==> src/rtl/seg7_readback.sv <==
// seg7_readback: recovers the binary value shown on a multiplexed 4-digit
// 7-segment display by sampling its active-low segment and digit buses.
// A capture FSM follows the scan (pos0..pos3), a snapshot decouples the
// finished frame from the next scan, and a 14-bit accumulator folds the
// digits with one multiply-add per clock.
// Optional feature: define SEG7_RB_STABLE_EN to report a value only when two
// consecutive good frames decode to the same result.
module seg7_readback (
    input  logic       clk_d,
    input  logic       reset,
    input  logic [6:0] codificacion,
    input  logic [3:0] digito,
    output logic [9:0] valor,
    output logic       valido,
    output logic       ovf,
    output logic       err_frame,
    output logic       err_seg
);

    // State encoding equals the digit position expected next.
    typedef enum logic [1:0] {WAIT, CAP1, CAP2, CAP3} state_t;

    // Returns {legal digit, blank, value}; an illegal pattern returns all zero.
    function automatic logic [5:0] seg_decode(input logic [6:0] pat);
        case (pat)
            7'b0000001: seg_decode = 6'b10_0000;
            7'b1001111: seg_decode = 6'b10_0001;
            7'b0010010: seg_decode = 6'b10_0010;
            7'b0000110: seg_decode = 6'b10_0011;
            7'b1001100: seg_decode = 6'b10_0100;
            7'b0100100: seg_decode = 6'b10_0101;
            7'b0100000: seg_decode = 6'b10_0110;
            7'b0001111: seg_decode = 6'b10_0111;
            7'b0000000: seg_decode = 6'b10_1000;
            7'b0000100: seg_decode = 6'b10_1001;
            7'b1111111: seg_decode = 6'b01_0000;
            default:    seg_decode = 6'b00_0000;
        endcase
    endfunction

    // Returns {one-cold code recognised, position index}.
    function automatic logic [2:0] pos_decode(input logic [3:0] dig);
        case (dig)
            4'b1110: pos_decode = 3'b100;
            4'b1101: pos_decode = 3'b101;
            4'b1011: pos_decode = 3'b110;
            4'b0111: pos_decode = 3'b111;
            default: pos_decode = 3'b000;
        endcase
    endfunction

    function automatic logic [13:0] mac10(input logic [13:0] acc, input logic [3:0] dig);
        mac10 = acc * 14'd10 + {10'd0, dig};
    endfunction

    function automatic logic [9:0] sat10(input logic [13:0] v);
        sat10 = (v > 14'd1023) ? 10'h3FF : v[9:0];
    endfunction

    state_t            state_q, state_d;
    logic [3:0][3:0]   dig_q, dig_d;
    logic [3:0]        blk_q, blk_d;
    logic              bad_q, bad_d;
    logic [3:0][3:0]   snap_q, snap_d;
    logic [13:0]       acc_q, acc_d;
    logic [2:0]        step_q, step_d;
    logic [9:0]        valor_q, valor_d;
    logic              valido_q, valido_d;
    logic              ovf_q, ovf_d;
    logic              err_frame_q, err_frame_d;
    logic              err_seg_q, err_seg_d;

    logic              pos_ok, dig_legal, dig_blank, capture, new_frame, seg_ok, lower_blank;
    logic [1:0]        pos_idx, exp_idx, prev_idx;
    logic [3:0]        dig_val, cap_val, lower_mask;
    logic              load;
    logic [3:0][3:0]   frame_digits;
    logic              res_vld, publish;
    logic [13:0]       res_val;

`ifdef SEG7_RB_STABLE_EN
    logic              hist_vld_q, hist_vld_d;
    logic [13:0]       hist_val_q, hist_val_d;
`endif

    // Scan-following capture FSM: position checks, segment legality, frame status.
    always_comb begin
        {pos_ok, pos_idx} = pos_decode(digito);
        {dig_legal, dig_blank, dig_val} = seg_decode(codificacion);
        exp_idx     = state_q;
        prev_idx    = exp_idx - 2'd1;
        state_d     = state_q;
        dig_d       = dig_q;
        blk_d       = blk_q;
        bad_d       = bad_q;
        capture     = 1'b0;
        err_frame_d = 1'b0;
        err_seg_d   = 1'b0;
        if (state_q == WAIT) begin
            if (pos_ok && pos_idx == 2'd0) begin
                capture = 1'b1;
                state_d = CAP1;
            end
        end else if (pos_ok && pos_idx == exp_idx) begin
            capture = 1'b1;
            state_d = state_t'(exp_idx + 2'd1);
        end else if (pos_ok && pos_idx == prev_idx) begin
            capture = 1'b1;
        end else begin
            // Scan violation; a pos0 sample restarts a frame in the same cycle.
            err_frame_d = 1'b1;
            if (pos_ok && pos_idx == 2'd0) begin
                capture = 1'b1;
                state_d = CAP1;
            end else begin
                state_d = WAIT;
            end
        end
        // A digit above any already-captured blank makes that blank non-leading.
        lower_mask  = (4'b0001 << pos_idx) - 4'b0001;
        lower_blank = |(blk_q & lower_mask);
        seg_ok      = dig_legal ? !lower_blank : (dig_blank && pos_idx != 2'd0);
        cap_val     = dig_legal ? dig_val : 4'd0;
        new_frame   = capture && pos_idx == 2'd0;
        if (capture) begin
            dig_d[pos_idx] = cap_val;
            if (new_frame) begin
                blk_d = {3'b000, dig_blank};
            end else begin
                blk_d[pos_idx] = dig_blank;
            end
            bad_d     = (new_frame ? 1'b0 : bad_q) | !seg_ok;
            err_seg_d = !seg_ok;
        end
        frame_digits    = dig_q;
        frame_digits[3] = cap_val;
        load = capture && pos_idx == 2'd3 && !bad_q && seg_ok;
    end

    // Snapshot and iterative accumulation: result ready on the 4th edge after load.
    always_comb begin
        acc_d   = acc_q;
        step_d  = step_q;
        snap_d  = snap_q;
        res_vld = 1'b0;
        res_val = 14'd0;
        case (step_q)
            3'd1: begin acc_d = mac10(14'd0, snap_q[3]); step_d = 3'd2; end
            3'd2: begin acc_d = mac10(acc_q, snap_q[2]); step_d = 3'd3; end
            3'd3: begin acc_d = mac10(acc_q, snap_q[1]); step_d = 3'd4; end
            3'd4: begin
                res_val = mac10(acc_q, snap_q[0]);
                res_vld = 1'b1;
                step_d  = 3'd0;
            end
            default: ;
        endcase
        if (load) begin
            snap_d = frame_digits;
            step_d = 3'd1;
        end
    end

    // Result publication, saturation and optional stability filter.
    always_comb begin
`ifdef SEG7_RB_STABLE_EN
        hist_vld_d = hist_vld_q;
        hist_val_d = hist_val_q;
        publish    = res_vld && hist_vld_q && (hist_val_q == res_val);
        if (res_vld) begin
            hist_vld_d = 1'b1;
            hist_val_d = res_val;
        end
        if (err_frame_d || err_seg_d) begin
            hist_vld_d = 1'b0;
        end
`else
        publish = res_vld;
`endif
        valido_d = publish;
        valor_d  = publish ? sat10(res_val) : valor_q;
        ovf_d    = publish ? (res_val > 14'd1023) : ovf_q;
    end

    // All state registers; reset discards any frame in flight.
    always_ff @(posedge clk_d or negedge reset) begin
        if (!reset) begin
            state_q     <= WAIT;
            dig_q       <= '0;
            blk_q       <= '0;
            bad_q       <= 1'b0;
            snap_q      <= '0;
            acc_q       <= '0;
            step_q      <= '0;
            valor_q     <= '0;
            valido_q    <= 1'b0;
            ovf_q       <= 1'b0;
            err_frame_q <= 1'b0;
            err_seg_q   <= 1'b0;
`ifdef SEG7_RB_STABLE_EN
            hist_vld_q  <= 1'b0;
            hist_val_q  <= '0;
`endif
        end else begin
            state_q     <= state_d;
            dig_q       <= dig_d;
            blk_q       <= blk_d;
            bad_q       <= bad_d;
            snap_q      <= snap_d;
            acc_q       <= acc_d;
            step_q      <= step_d;
            valor_q     <= valor_d;
            valido_q    <= valido_d;
            ovf_q       <= ovf_d;
            err_frame_q <= err_frame_d;
            err_seg_q   <= err_seg_d;
`ifdef SEG7_RB_STABLE_EN
            hist_vld_q  <= hist_vld_d;
            hist_val_q  <= hist_val_d;
`endif
        end
    end

    assign valor     = valor_q;
    assign valido    = valido_q;
    assign ovf       = ovf_q;
    assign err_frame = err_frame_q;
    assign err_seg   = err_seg_q;

endmodule

==> config.mk <==
export PLATFORM = ihp-sg13g2
export DESIGN_NAME = seg7_readback
export DESIGN_NICKNAME = d
export VERILOG_FILES = /design/src/rtl/seg7_readback.sv
export SDC_FILE = /design/constraint.sdc
export NUM_CORES = 1
export LEC_CHECK = 0
export BUFFER_PORTS_ARGS = -buffer_cell sg13g2_buf_1
export CORE_MARGIN = 24
export CORE_UTILIZATION = 56
export DETAILED_ROUTE_END_ITERATION = 7
export PLACE_DENSITY = 0.79
export SLEW_MARGIN = 20
export SYNTH_ARGS = -nofsm -noshare
export SYNTH_HDL_FRONTEND = slang
export SYNTH_SLANG_ARGS = --single-unit
export TNS_END_PERCENT = 20
==> constraint.sdc <==
create_clock -name clk_d -period 2 [get_ports clk_d]
set_clock_uncertainty 0.2 [all_clocks]
set_input_delay 0.1 -clock clk_d [delete_from_list [all_inputs] [get_ports clk_d]]
set_output_delay 0.1 -clock clk_d [all_outputs]
set_load 0.01 [all_outputs]
# After elaboration in Yosys (flattened, before gate mapping)
# Cells that the tools add are included.
# word_totals
regBits,70
inputBits,13
elab_cells,105
# op_classes
add_sub_neg,6
mul,1
magnitude_cmp,3
eq_ne,23
n_shift,1
mux,31
bitwise_logic,2
n_reduce_logical,20
# ops
operator,n
$pmux W6 S11,1
$add A14 B4 Y14,3
$pmux W14 S3,1
$pmux W3 S4,2
$eq A7 B7 Y1 const B,3
$bwmux W16,1
$eq A7 B3 Y1 const B,2
$eq A7 B6 Y1 const B,2
$gt A14 B10 Y1 const B,1
$mul A14 B3 Y13 const B,1
$mux W14,1
$mux W1,13
$eq A4 B4 Y1 const B,3
$mux W4,3
$mux W10,1
$logic_and A1 B1 Y1,9
$demux W4 S2,1
$mux W2,4
$eq A7 B1 Y1 const B,1
$eq A7 B4 Y1 const B,1
$eq A7 B5 Y1 const B,1
$logic_not A7 Y1,1
$eq A3 B2 Y1 const B,2
$reduce_bool A5 Y1,1
other kinds (24),28

# Depth between registers and ports, before layout
# Gate-level depths: netlist of run 1.
# logic_depth
ltp_word,12
ltp_mapped,13
ltp_nobuf,9

# Least setup slack after synthesis of run 1
# No wires, ideal clock.
# synth_path
path_kind,reg-to-reg
startpoint,reg acc_q[7]
endpoint,"reg valor_q[1], in the netlist valor[1]"
t_arrival_ns,1.510
t_required_ns,1.672
path_slack_ns,0.162
stages_incl_launch_ff,13
path_buffers,3
path_cell_list,dfrbpq_1 -> buf_8 -> inv_2 -> xnor2_1 -> mux2_1 -> or4_1 -> nand4_1 -> buf_1 -> nor4_2 -> or3_1 -> o21ai_1 -> buf_8 -> a22oi_1
# synth_via
elab_chain_len,5
# synth_rtl
element,line_no,rtl
start: declaration,65,"logic [13:0] acc_q, acc_d;"
start signal: assignment,193,acc_q <= '0;
start signal: assignment,210,acc_q <= acc_d;
$mul A14 B3 Y13,53,"mac10 = acc * 14'd10 + {10'd0, dig};"
$add A14 B4 Y14,53,
$mux W14,147,case (step_q)
$gt A14 B10 Y1,57,sat10 = (v > 14'd1023) ? 10'h3FF : v[9:0];
$mux W10,57,
end signal: assignment,212,valor_q <= valor_d;
end: declaration,67,"logic [9:0] valor_q, valor_d;"
# No other way between the ends.
# A chain may end at the register's enable or synchronous reset.

# Final worst setup path of run 1
# layout_path
startpoint,reg acc_q[5]
endpoint,"reg valor_q[7], in the netlist valor[7]"
# layout_via
elab_chain_len,5
# layout_rtl
element,line_no
$mul A14 B3 Y13 *,53
$add A14 B4 Y14 *,53
$mux W14 *,147
$gt A14 B10 Y1,57
$mux W10 *,57
# Mark *: on every way between the ends. The rest lies on a longest branch, timed or not.

==> results.cfg, run 1 <==
[finish]
n_antenna_cell = 0
nNetsFinal = 685
final_common_cell = buf_1
multi_input_area_sq_um = 4450
final_cell_count_no_fill = 670
seqCellArea_sq_um = 3150
design_area_sq_um = 9450
fillers = 704
mostFrequentLayoutCells = buf_1, dfrbpq_1, o21ai_1
areaGrowthSynthToFinish_pct = 14.1
drive_gt1_share_pct = 8.66

[global_routing]
grt_max_degree = 17
grt_pass1_vias = 4108
grt_first_pass_wirelength_mm = 24.8
grtUsageTotal_pct = 7.31
antenna_found_initial = 0
overflow = 0

[critical_path]
cp_cell_sequence = buf_8 > buf_8 > nor2b_1 > a22oi_1 > and2_1 > a22oi_1 > nand4_1 > nor4_2 > nand4_1 > o21ai_1 > buf_2 > a22oi_1
path_common_cell = a22oi_1
path_delay_family = simple AND/OR/NAND/NOR gates
slowest_delay_ns = 0.22
worstPathRequired_ns = 2.00
critPathSlowestCell = dfrbpq_2
end_kind = flip-flop
critPathMaxFanout = 8
cp-start-kind = flip-flop
path_class = flip-flop to flip-flop
worstPathBufferInverterCount = 3
arrival_ns = 2.05

[run_status]
violations = max-fanout violations, negative setup slack
status = finished, violations left

[logic_synthesis]
synth_fp_nets = 576
syn_inst = 563
avgSynthCellArea_sq_um = 14.7
synth_area_sq_um = 8280
ys_ff_latch = 64
yosysSeqAreaShare_pct = 37.9
yosysWarningCount = 1
synthDistinctLibCells = 32
synth-main-ff-cell = dfrbpq_1

[power]
leakagePower_uw = 0.358
p_total_uw = 5480
powerDensity_nw_per_um2 = 580
peakVddDrop_mv = 9.14

[routing]
drc = 0
wl_per_cell_um = 22.6
drtIter0Drc = 190
dr.pass1.iters = 4
postRouteAntennaNets = 0
vias = 4197
totalWireLength_mm = 15.2
avgViaCountPerCell = 6.26

[sta]
slew_violations = 0
worstMarginPinSlew_ns = 0.468
fin_ws_ns = -0.0473
relSlewSlack_pct = 81.3
fmax_mhz = 488
finalHoldViolCount = 0
period_needed_ns = 2.05
fin_crit_sh_pct = 102
drv_fanout = 1
setup_viol = 14
grt_setup_unrepaired = yes
holdWs_ns = 0.0758
finalSetupTns_ns = -0.420

[clock_tree]
cts_sinks = 64
cts_tree = done
cts_buffers = 17
cts_max_level = 4
clkTransAtPathRegs_ns = 0.03
cts_root_buf = buf_4
clk_path_buf_depth = 2
clk_latency_ns = 0.33

[die]
coreArea_sq_um = 14200
num_rows = 31
tap_cells = 0
die_h_um = 170
pin_count = 27
fp.dieW_um = 170
die_area_sq_um = 28800
start_util_pct = 58.2

[placement]
place_area_sq_um = 8640
dpl.cell_count = 630
gp_congestion = 0.485
dp_hpwl_mm = 11.4
portBuffers = 26

[worst_hold_path]
hp-class = input pin to flip-flop

[flow_run]
drv_cap = 0
[sequential cells by signal, indices dropped and copies added (netlist names)]
signal / count
bad_q: 1
acc_q: 13
step_q: 3
valor: 10
dig_q: 12
valido: 1
err_frame: 1
blk_q: 3
snap_q: 16
err_seg: 1
exp_idx: 2
ovf: 1
[worst min-delay path, cell delays in order]
cell	delay [ns]
buf_1	0.10
inv_1	0.11
nor3_1	0.13
mux2_1	0.13
[logic make-up after synthesis]
kind of cell	count (synthesis)	share of synthesized area, %
AND/OR/NAND/NOR	207	22.1
AO/OA/AOI/OAI	132	15.7
buffers and inverters	80	8.72
flip-flops	64	37.9
XOR/XNOR	45	7.89
multiplexers	35	7.67
[through the flow]
step	util (%)	worst slack, ns
after floorplan	-	0.162
after global placement	60.7	0.0165
after detailed placement	60.7	-0.151
after CTS	65.8	-0.0133
after global routing	66.4	-0.194
final	66.4	-0.0473
[metal layers]
metal | up-vias | global-route usage (%) | wire length [um]
Metal2 | 1867 | 19.8 | 8680
Metal5 | - | 0 | 0
Metal3 | 138 | 10.0 | 5730
Metal1 | 2192 | - | -
Metal4 | 0 | 0.548 | 736
[final timing paths]
check | start | to | slack, ns | cells past startpoint
setup / recovery | acc_q[5] | valor[7] | -0.05 | 12
hold / removal | codificacion[2] | dig_q[8] | 0.08 | 4
setup reg to reg | acc_q[5] | valor[7] | -0.05 | 12
hold reg to reg | ovf | ovf | 0.08 | 2
max in group asynchronous | reset | snap_q[14] | 0.86 | 4
min in group asynchronous | reset | acc_q[8] | 0.29 | 2
[final cells by class]
cell class,instances,share of cell area (%)
inverters,32,1.86
flip-flops and latches,64,33.3
repair buffers,138,13.5
multi-input cells,419,47.2
clock buffers,17,4.15
[report_power, final]
| group | total, uW | switching (uW) | internal, uW |
|---|---|---|---|
| registers | 2180 | 133 | 2050 |
| clock network | 937 | 336 | 601 |
| logic | 2360 | 1310 | 1040 |
[what timing repair did]
action,CTS,global route
setup buffers,4,5
pin swaps,13,16
resized for setup,15,13
endpoints found under the hold margin,24,0
hold buffers,14,0
setup endpoints to repair,13,24
[cells in the mapped netlist (8+ instances only)]
library cell	number	share of area, %
dfrbpq_1	64	38
o21ai_1	55	6.0
nand2_1	54	4.7
a21oi_1	41	4.5
nor2_1	41	3.6
mux2_1	35	7.7
xnor2_1	33	5.8
inv_1	31	2.0
a22oi_1	21	2.8
nand2b_1	20	2.2
buf_1	19	1.7
nor2b_1	17	1.9
nor3_1	15	1.6
buf_2	14	1.5
nand3_1	14	1.5
xor2_1	12	2.1
nand3b_1	9	1.4
a221oi_1	8	1.4
buf_4	8	1.4
(Power assumes the default switching activity.)
==> run 2: changes to the inputs <==
==> constraint.sdc (replaced) <==
create_clock -name clk_d -period 1.79 [get_ports clk_d]
set_clock_uncertainty 0.2 [all_clocks]
set_input_delay 0.0895 -clock clk_d [delete_from_list [all_inputs] [get_ports clk_d]]
set_output_delay 0.0895 -clock clk_d [all_outputs]
set_load 0.01 [all_outputs]
==> run 2 against run 1 <==
Net effect: the flow still finishes with violations (max-fanout violations, negative setup slack); sequential share of layout area shrank 2.0 points; flip-flop and latch count is the same; fmax grew 5.9%; register-to-register slack lost 0.096 ns; sequential power grew 12%; combinational power grew 25%; cell area grew 6.6%; critical path type unchanged; critical endpoint is now valor[1]; largest power group unchanged.
==> results.cfg, run 2 (same netlist as run 1, synthesis figures left out) <==
[global_routing]
grt_max_degree = 17
overflow = 0
grt_pass1_vias = 4276
grt_first_pass_wirelength_mm = 26.6
grtUsageTotal_pct = 7.82
antenna_found_initial = 0

[placement]
portBuffers = 26
gp_congestion = 0.492
dpl.cell_count = 696
dp_hpwl_mm = 12.6
place_ws_ns = -0.215

[clock_tree]
clk_latency_ns = 0.33
cts_max_level = 4
cts_sinks = 64
cts_root_buf = buf_4
cts_tree = done
clk_path_buf_depth = 2
clkTransAtPathRegs_ns = 0.03
cts_buffers = 17

[die]
num_rows = 31
die_area_sq_um = 28800
die_h_um = 170
fp.dieW_um = 170
tap_cells = 0
pin_count = 27
start_util_pct = 58.2
coreArea_sq_um = 14200

[routing]
wl_metal3_mm = 5.89
wl_metal2_mm = 9.08
wl_metal4_mm = 1.33
drtIter0Drc = 342
totalWireLength_mm = 16.3
dr.pass1.iters = 4
drc = 0
avgViaCountPerCell = 6.24
vias = 4565
wl_per_cell_um = 22.3
postRouteAntennaNets = 0

[finish]
mostFrequentLayoutCells = buf_1, dfrbpq_1, o21ai_1
fillers = 643
drive_gt1_share_pct = 11.9
largest_register = snap_q
seqCellArea_sq_um = 3150
n_antenna_cell = 0
areaGrowthSynthToFinish_pct = 21.6
reg_top3 = snap_q (16), acc_q (13), dig_q (12)
multi_input_area_sq_um = 4570
final_cell_count_no_fill = 732
largest_register_ffs = 16
final_common_cell = buf_1
nNetsFinal = 747

[power]
p_total_uw = 6440
leakagePower_uw = 0.331
peakVddDrop_mv = 9.43
powerDensity_nw_per_um2 = 640

[sta]
slew_violations = 0
setup_viol = 17
fin_ws_ns = -0.143
fmax_mhz = 517
finalHoldViolCount = 0
relSlewSlack_pct = 83.2
drv_fanout = 1
worstMarginPinSlew_ns = 0.421
period_needed_ns = 1.93
grt_setup_unrepaired = yes
fin_crit_sh_pct = 108

[critical_path]
arrival_ns = 1.94
critPathMaxFanout = 8
rrSetupSlack_ns = -0.14
cp-start-kind = flip-flop
path_class = flip-flop to flip-flop
end_kind = flip-flop
worstPathRequired_ns = 1.80

[worst_hold_path]
hp-class = input pin to flip-flop

[run_status]
status = finished, violations left
violations = max-fanout violations, negative setup slack

[flow_run]
drv_cap = 0
run 2: cell count changes in the layout (fill, tap and decap cells not counted), sizes merged:
cell | before | now
buf | 141 | 205
dlygate4sd3 | 14 | 12
run 2: stage by stage:
stage                     hold WS, ns  instance area, sq um  util (%)  TNS (ns)
final                          0.0275                 10100      70.8     -1.89
after detailed placement       0.0856                  9180      64.5     -3.08
after CTS                     0.00181                  9960      70.0     -1.28
after global routing           0.0351                 10100      70.8     -3.93
after global placement         0.0769                  9180      64.5     -1.73
after floorplan               -0.0135                  8340         -    -0.134
run 2: worst paths after layout:
check / cells after the start / endpoint / from
worst max-delay path: 12 / valor[1] / acc_q[5]
worst min-delay path: 5 / err_frame / digito[3]
worst max register to register: 12 / valor[1] / acc_q[5]
worst min register to register: 2 / ovf / ovf
max in group asynchronous: 4 / acc_q[3] / reset
min in group asynchronous: 2 / exp_idx[1] / reset
run 2: worst max-delay path, cell delays in order, from the launching register on:
cell and delay [ns]:
dfrbpq_2 0.22, buf_2 0.10, nand3b_1 0.12, a21oi_2 0.10
nor2_2 0.07, buf_1 0.08, or4_1 0.24, and3_1 0.12
nor3_2 0.11, nand4_1 0.13, o21ai_1 0.09, buf_2 0.16
a22oi_1 0.07
run 2: area by class of cell:
| type | instances | area share [%] |
|---|---|---|
| Clock buffer | 17 | 3.89 |
| Inverter | 32 | 1.78 |
| Multi-Input combinational cell | 419 | 45.3 |
| Sequential cell | 64 | 31.3 |
| Timing Repair Buffer | 200 | 17.7 |
run 2: timing repair:
action                                  4_1_cts  5_1_grt
endpoints found under the setup margin       19       37
endpoints found under the hold margin        17        0
resized for setup                            30       23
pin swaps                                    22       18
setup buffers                                 6        1
hold buffers                                 12        0
run 2: per-layer routing:
metal | GRT usage, % | part of all wire, % | vias to the layer above
Metal2 | 22.1 | 56 | 1998
Metal1 | - | - | 2322
Metal5 | 0 | 0.12 | -
Metal4 | 0.642 | 8.1 | 4
Metal3 | 9.99 | 36 | 241
run 2: report_power, final:
group / switching [uW] / internal, uW
Sequential: 145 / 2290
Clock: 372 / 672
Combinational: 1590 / 1370
==> run 3: changes to the inputs <==
--- a/config.mk
+++ b/config.mk
@@ -7,9 +7,9 @@
 export LEC_CHECK = 0
 export BUFFER_PORTS_ARGS = -buffer_cell sg13g2_buf_1
 export CORE_MARGIN = 24
-export CORE_UTILIZATION = 56
+export CORE_UTILIZATION = 67
 export DETAILED_ROUTE_END_ITERATION = 7
-export PLACE_DENSITY = 0.79
+export PLACE_DENSITY = 0.88
 export SLEW_MARGIN = 20
 export SYNTH_ARGS = -nofsm -noshare
 export SYNTH_HDL_FRONTEND = slang
==> constraint.sdc (replaced) <==
create_clock -name clk_d -period 2.3 [get_ports clk_d]
set_clock_uncertainty 0.2 [all_clocks]
set_input_delay 0.115 -clock clk_d [delete_from_list [all_inputs] [get_ports clk_d]]
set_output_delay 0.115 -clock clk_d [all_outputs]
set_load 0.01 [all_outputs]
==> run 3 against run 2 <==
Net effect: the run ends with max-fanout violations unresolved; core utilization up 6.2 points; cell count fell by 14%; die area fell by 12%; routed wire length grew 1.9%; count of clock-buffer cells in the layout stayed put; first-iteration DRC count is 7.6% higher; fmax is 11% lower; total power decreased by 28%.
==> results.cfg, run 3 (same netlist as run 1, synthesis figures left out) <==
[global_routing]
grt_first_pass_wirelength_mm = 26.7
grt_pass1_vias = 4143
antenna_found_initial = 0
overflow = 0
grtUsageTotal_pct = 8.91
grt_max_degree = 17

[sta]
finalSetupTns_ns = 0
worstMarginPinSlew_ns = 0.463
drv_fanout = 1
period_needed_ns = 2.17
finalHoldViolCount = 0
setup_viol = 0
fin_ws_ns = 0.131
relSlewSlack_pct = 81.5
slew_violations = 0
fmax_mhz = 461
grt_setup_unrepaired = no
fin_crit_sh_pct = 94.3

[finish]
reg_top3 = snap_q (16), acc_q (13), dig_q (12)
largest_register_ffs = 16
n_antenna_cell = 0
areaGrowthSynthToFinish_pct = 9.03
final_common_cell = buf_1
largest_register = snap_q
utilization_pct = 76.9
design_area_sq_um = 9030
nNetsFinal = 648
drive_gt1_share_pct = 6.48
mostFrequentLayoutCells = buf_1, dfrbpq_1, o21ai_1

[die]
tap_cells = 0
coreArea_sq_um = 11700
pin_count = 27
die_area_sq_um = 25300
start_util_pct = 70.6
fp.dieW_um = 159
num_rows = 28
die_h_um = 159

[power]
p_clk_share_pct = 17.9
peakVddDrop_mv = 7.18
powerDensity_nw_per_um2 = 512
seqPwrFrac_pct = 41.2
p_sw_uw = 1560
leakagePower_uw = 0.238
comb_power_share_pct = 40.9
p_int_uw = 3060
switching_share_pct = 33.8

[routing]
wl_per_cell_um = 26.3
dr.pass1.iters = 4
totalWireLength_mm = 16.6
wl_metal3_mm = 5.85
avgViaCountPerCell = 7.10
highest_layer = Metal5
wl_metal2_mm = 8.99
wl_metal4_mm = 1.79
drtIter0Drc = 368
postRouteAntennaNets = 0
vias = 4494
drc = 0

[critical_path]
cp-start-kind = flip-flop
worstPathRequired_ns = 2.30
critPathMaxFanout = 8
arrival_ns = 2.17
path_class = flip-flop to flip-flop
end_kind = flip-flop

[clock_tree]
cts_buffers = 17
cts_root_buf = buf_4
clk_latency_ns = 0.33
cts_sinks = 64
cts_tree = done
cts_max_level = 4
clk_path_buf_depth = 2
clkTransAtPathRegs_ns = 0.03

[run_status]
status = finished, violations left
violations = max-fanout violations

[placement]
gp_congestion = 0.564
dp_hpwl_mm = 11.9
place_ws_ns = 0.0661
portBuffers = 26
place_area_sq_um = 8390

[worst_hold_path]
hp-class = input pin to flip-flop

[flow_run]
drv_cap = 0
## run 3: worst max-delay path: stages (launching register included)
cell      delay, ns
dfrbpq_1       0.27
nand2_1        0.13
xnor2_1        0.11
mux2_1         0.22
o21ai_1        0.11
nand4_1        0.23
nor4_2         0.22
nand4_1        0.15
o21ai_1        0.13
buf_4          0.19
o21ai_1        0.08
## run 3: cell type report
type | instances | area (sq um)
inverters | 32 | 176
repair buffers | 101 | 865
clock buffers | 17 | 392
fillers | 451 | 2710
flip-flops and latches | 64 | 3140
multi-input cells | 419 | 4460
## run 3: path summary, 6_finish.rpt
path / slack (ns) / start / end / cells after the start
max in group asynchronous: 1.07 / reset / snap_q[5] / 4
min in group asynchronous: 0.30 / reset / snap_q[3] / 2
hold / removal: 0.02 / codificacion[2] / blk_q[2] / 5
hold reg to reg: 0.10 / acc_q[12] / acc_q[12] / 2
setup reg to reg: 0.13 / acc_q[6] / ovf / 10
setup / recovery: 0.13 / acc_q[6] / ovf / 10
## run 3: timing repair
item / in CTS / in global routing
setup buffers: 0 / 1
endpoints found under the hold margin: 14 / 0
hold buffers: 11 / 0
endpoints found under the setup margin: 0 / 24
gates resized for setup: 0 / 17
## run 3: power groups by stage
stage               Sequential [uW]  Clock (uW)  Combinational (uW)
global placement               1900           0                1710
global route                   1920         878                2070
detailed placement             1910           0                1780
CTS                            1900         824                1820
floorplan                      1860           0                1530
finish                         1900         825                1890
## run 3: metrics by stage
| step | power, uW | cells | hold slack [ns] |
|---|---|---|---|
| 3_5_place_dp | 3680 | 604 | 0.0880 |
| 2_1_floorplan | 3390 | 563 | 0.0120 |
| 4_1_cts | 4540 | 632 | 0.00763 |
| 6_report | 4620 | 633 | 0.0227 |
| 3_3_place_gp | 3610 | 604 | 0.0754 |
| 5_1_grt | 4870 | 633 | 0.0394 |
## run 3: per-layer routing
| metal | GRT usage [%] | vias up |
|---|---|---|
| Metal1 | - | 2112 |
| Metal2 | 25.8 | 2046 |
| Metal3 | 10.8 | 334 |
| Metal4 | 0.982 | 2 |
| Metal5 | 0 | - |
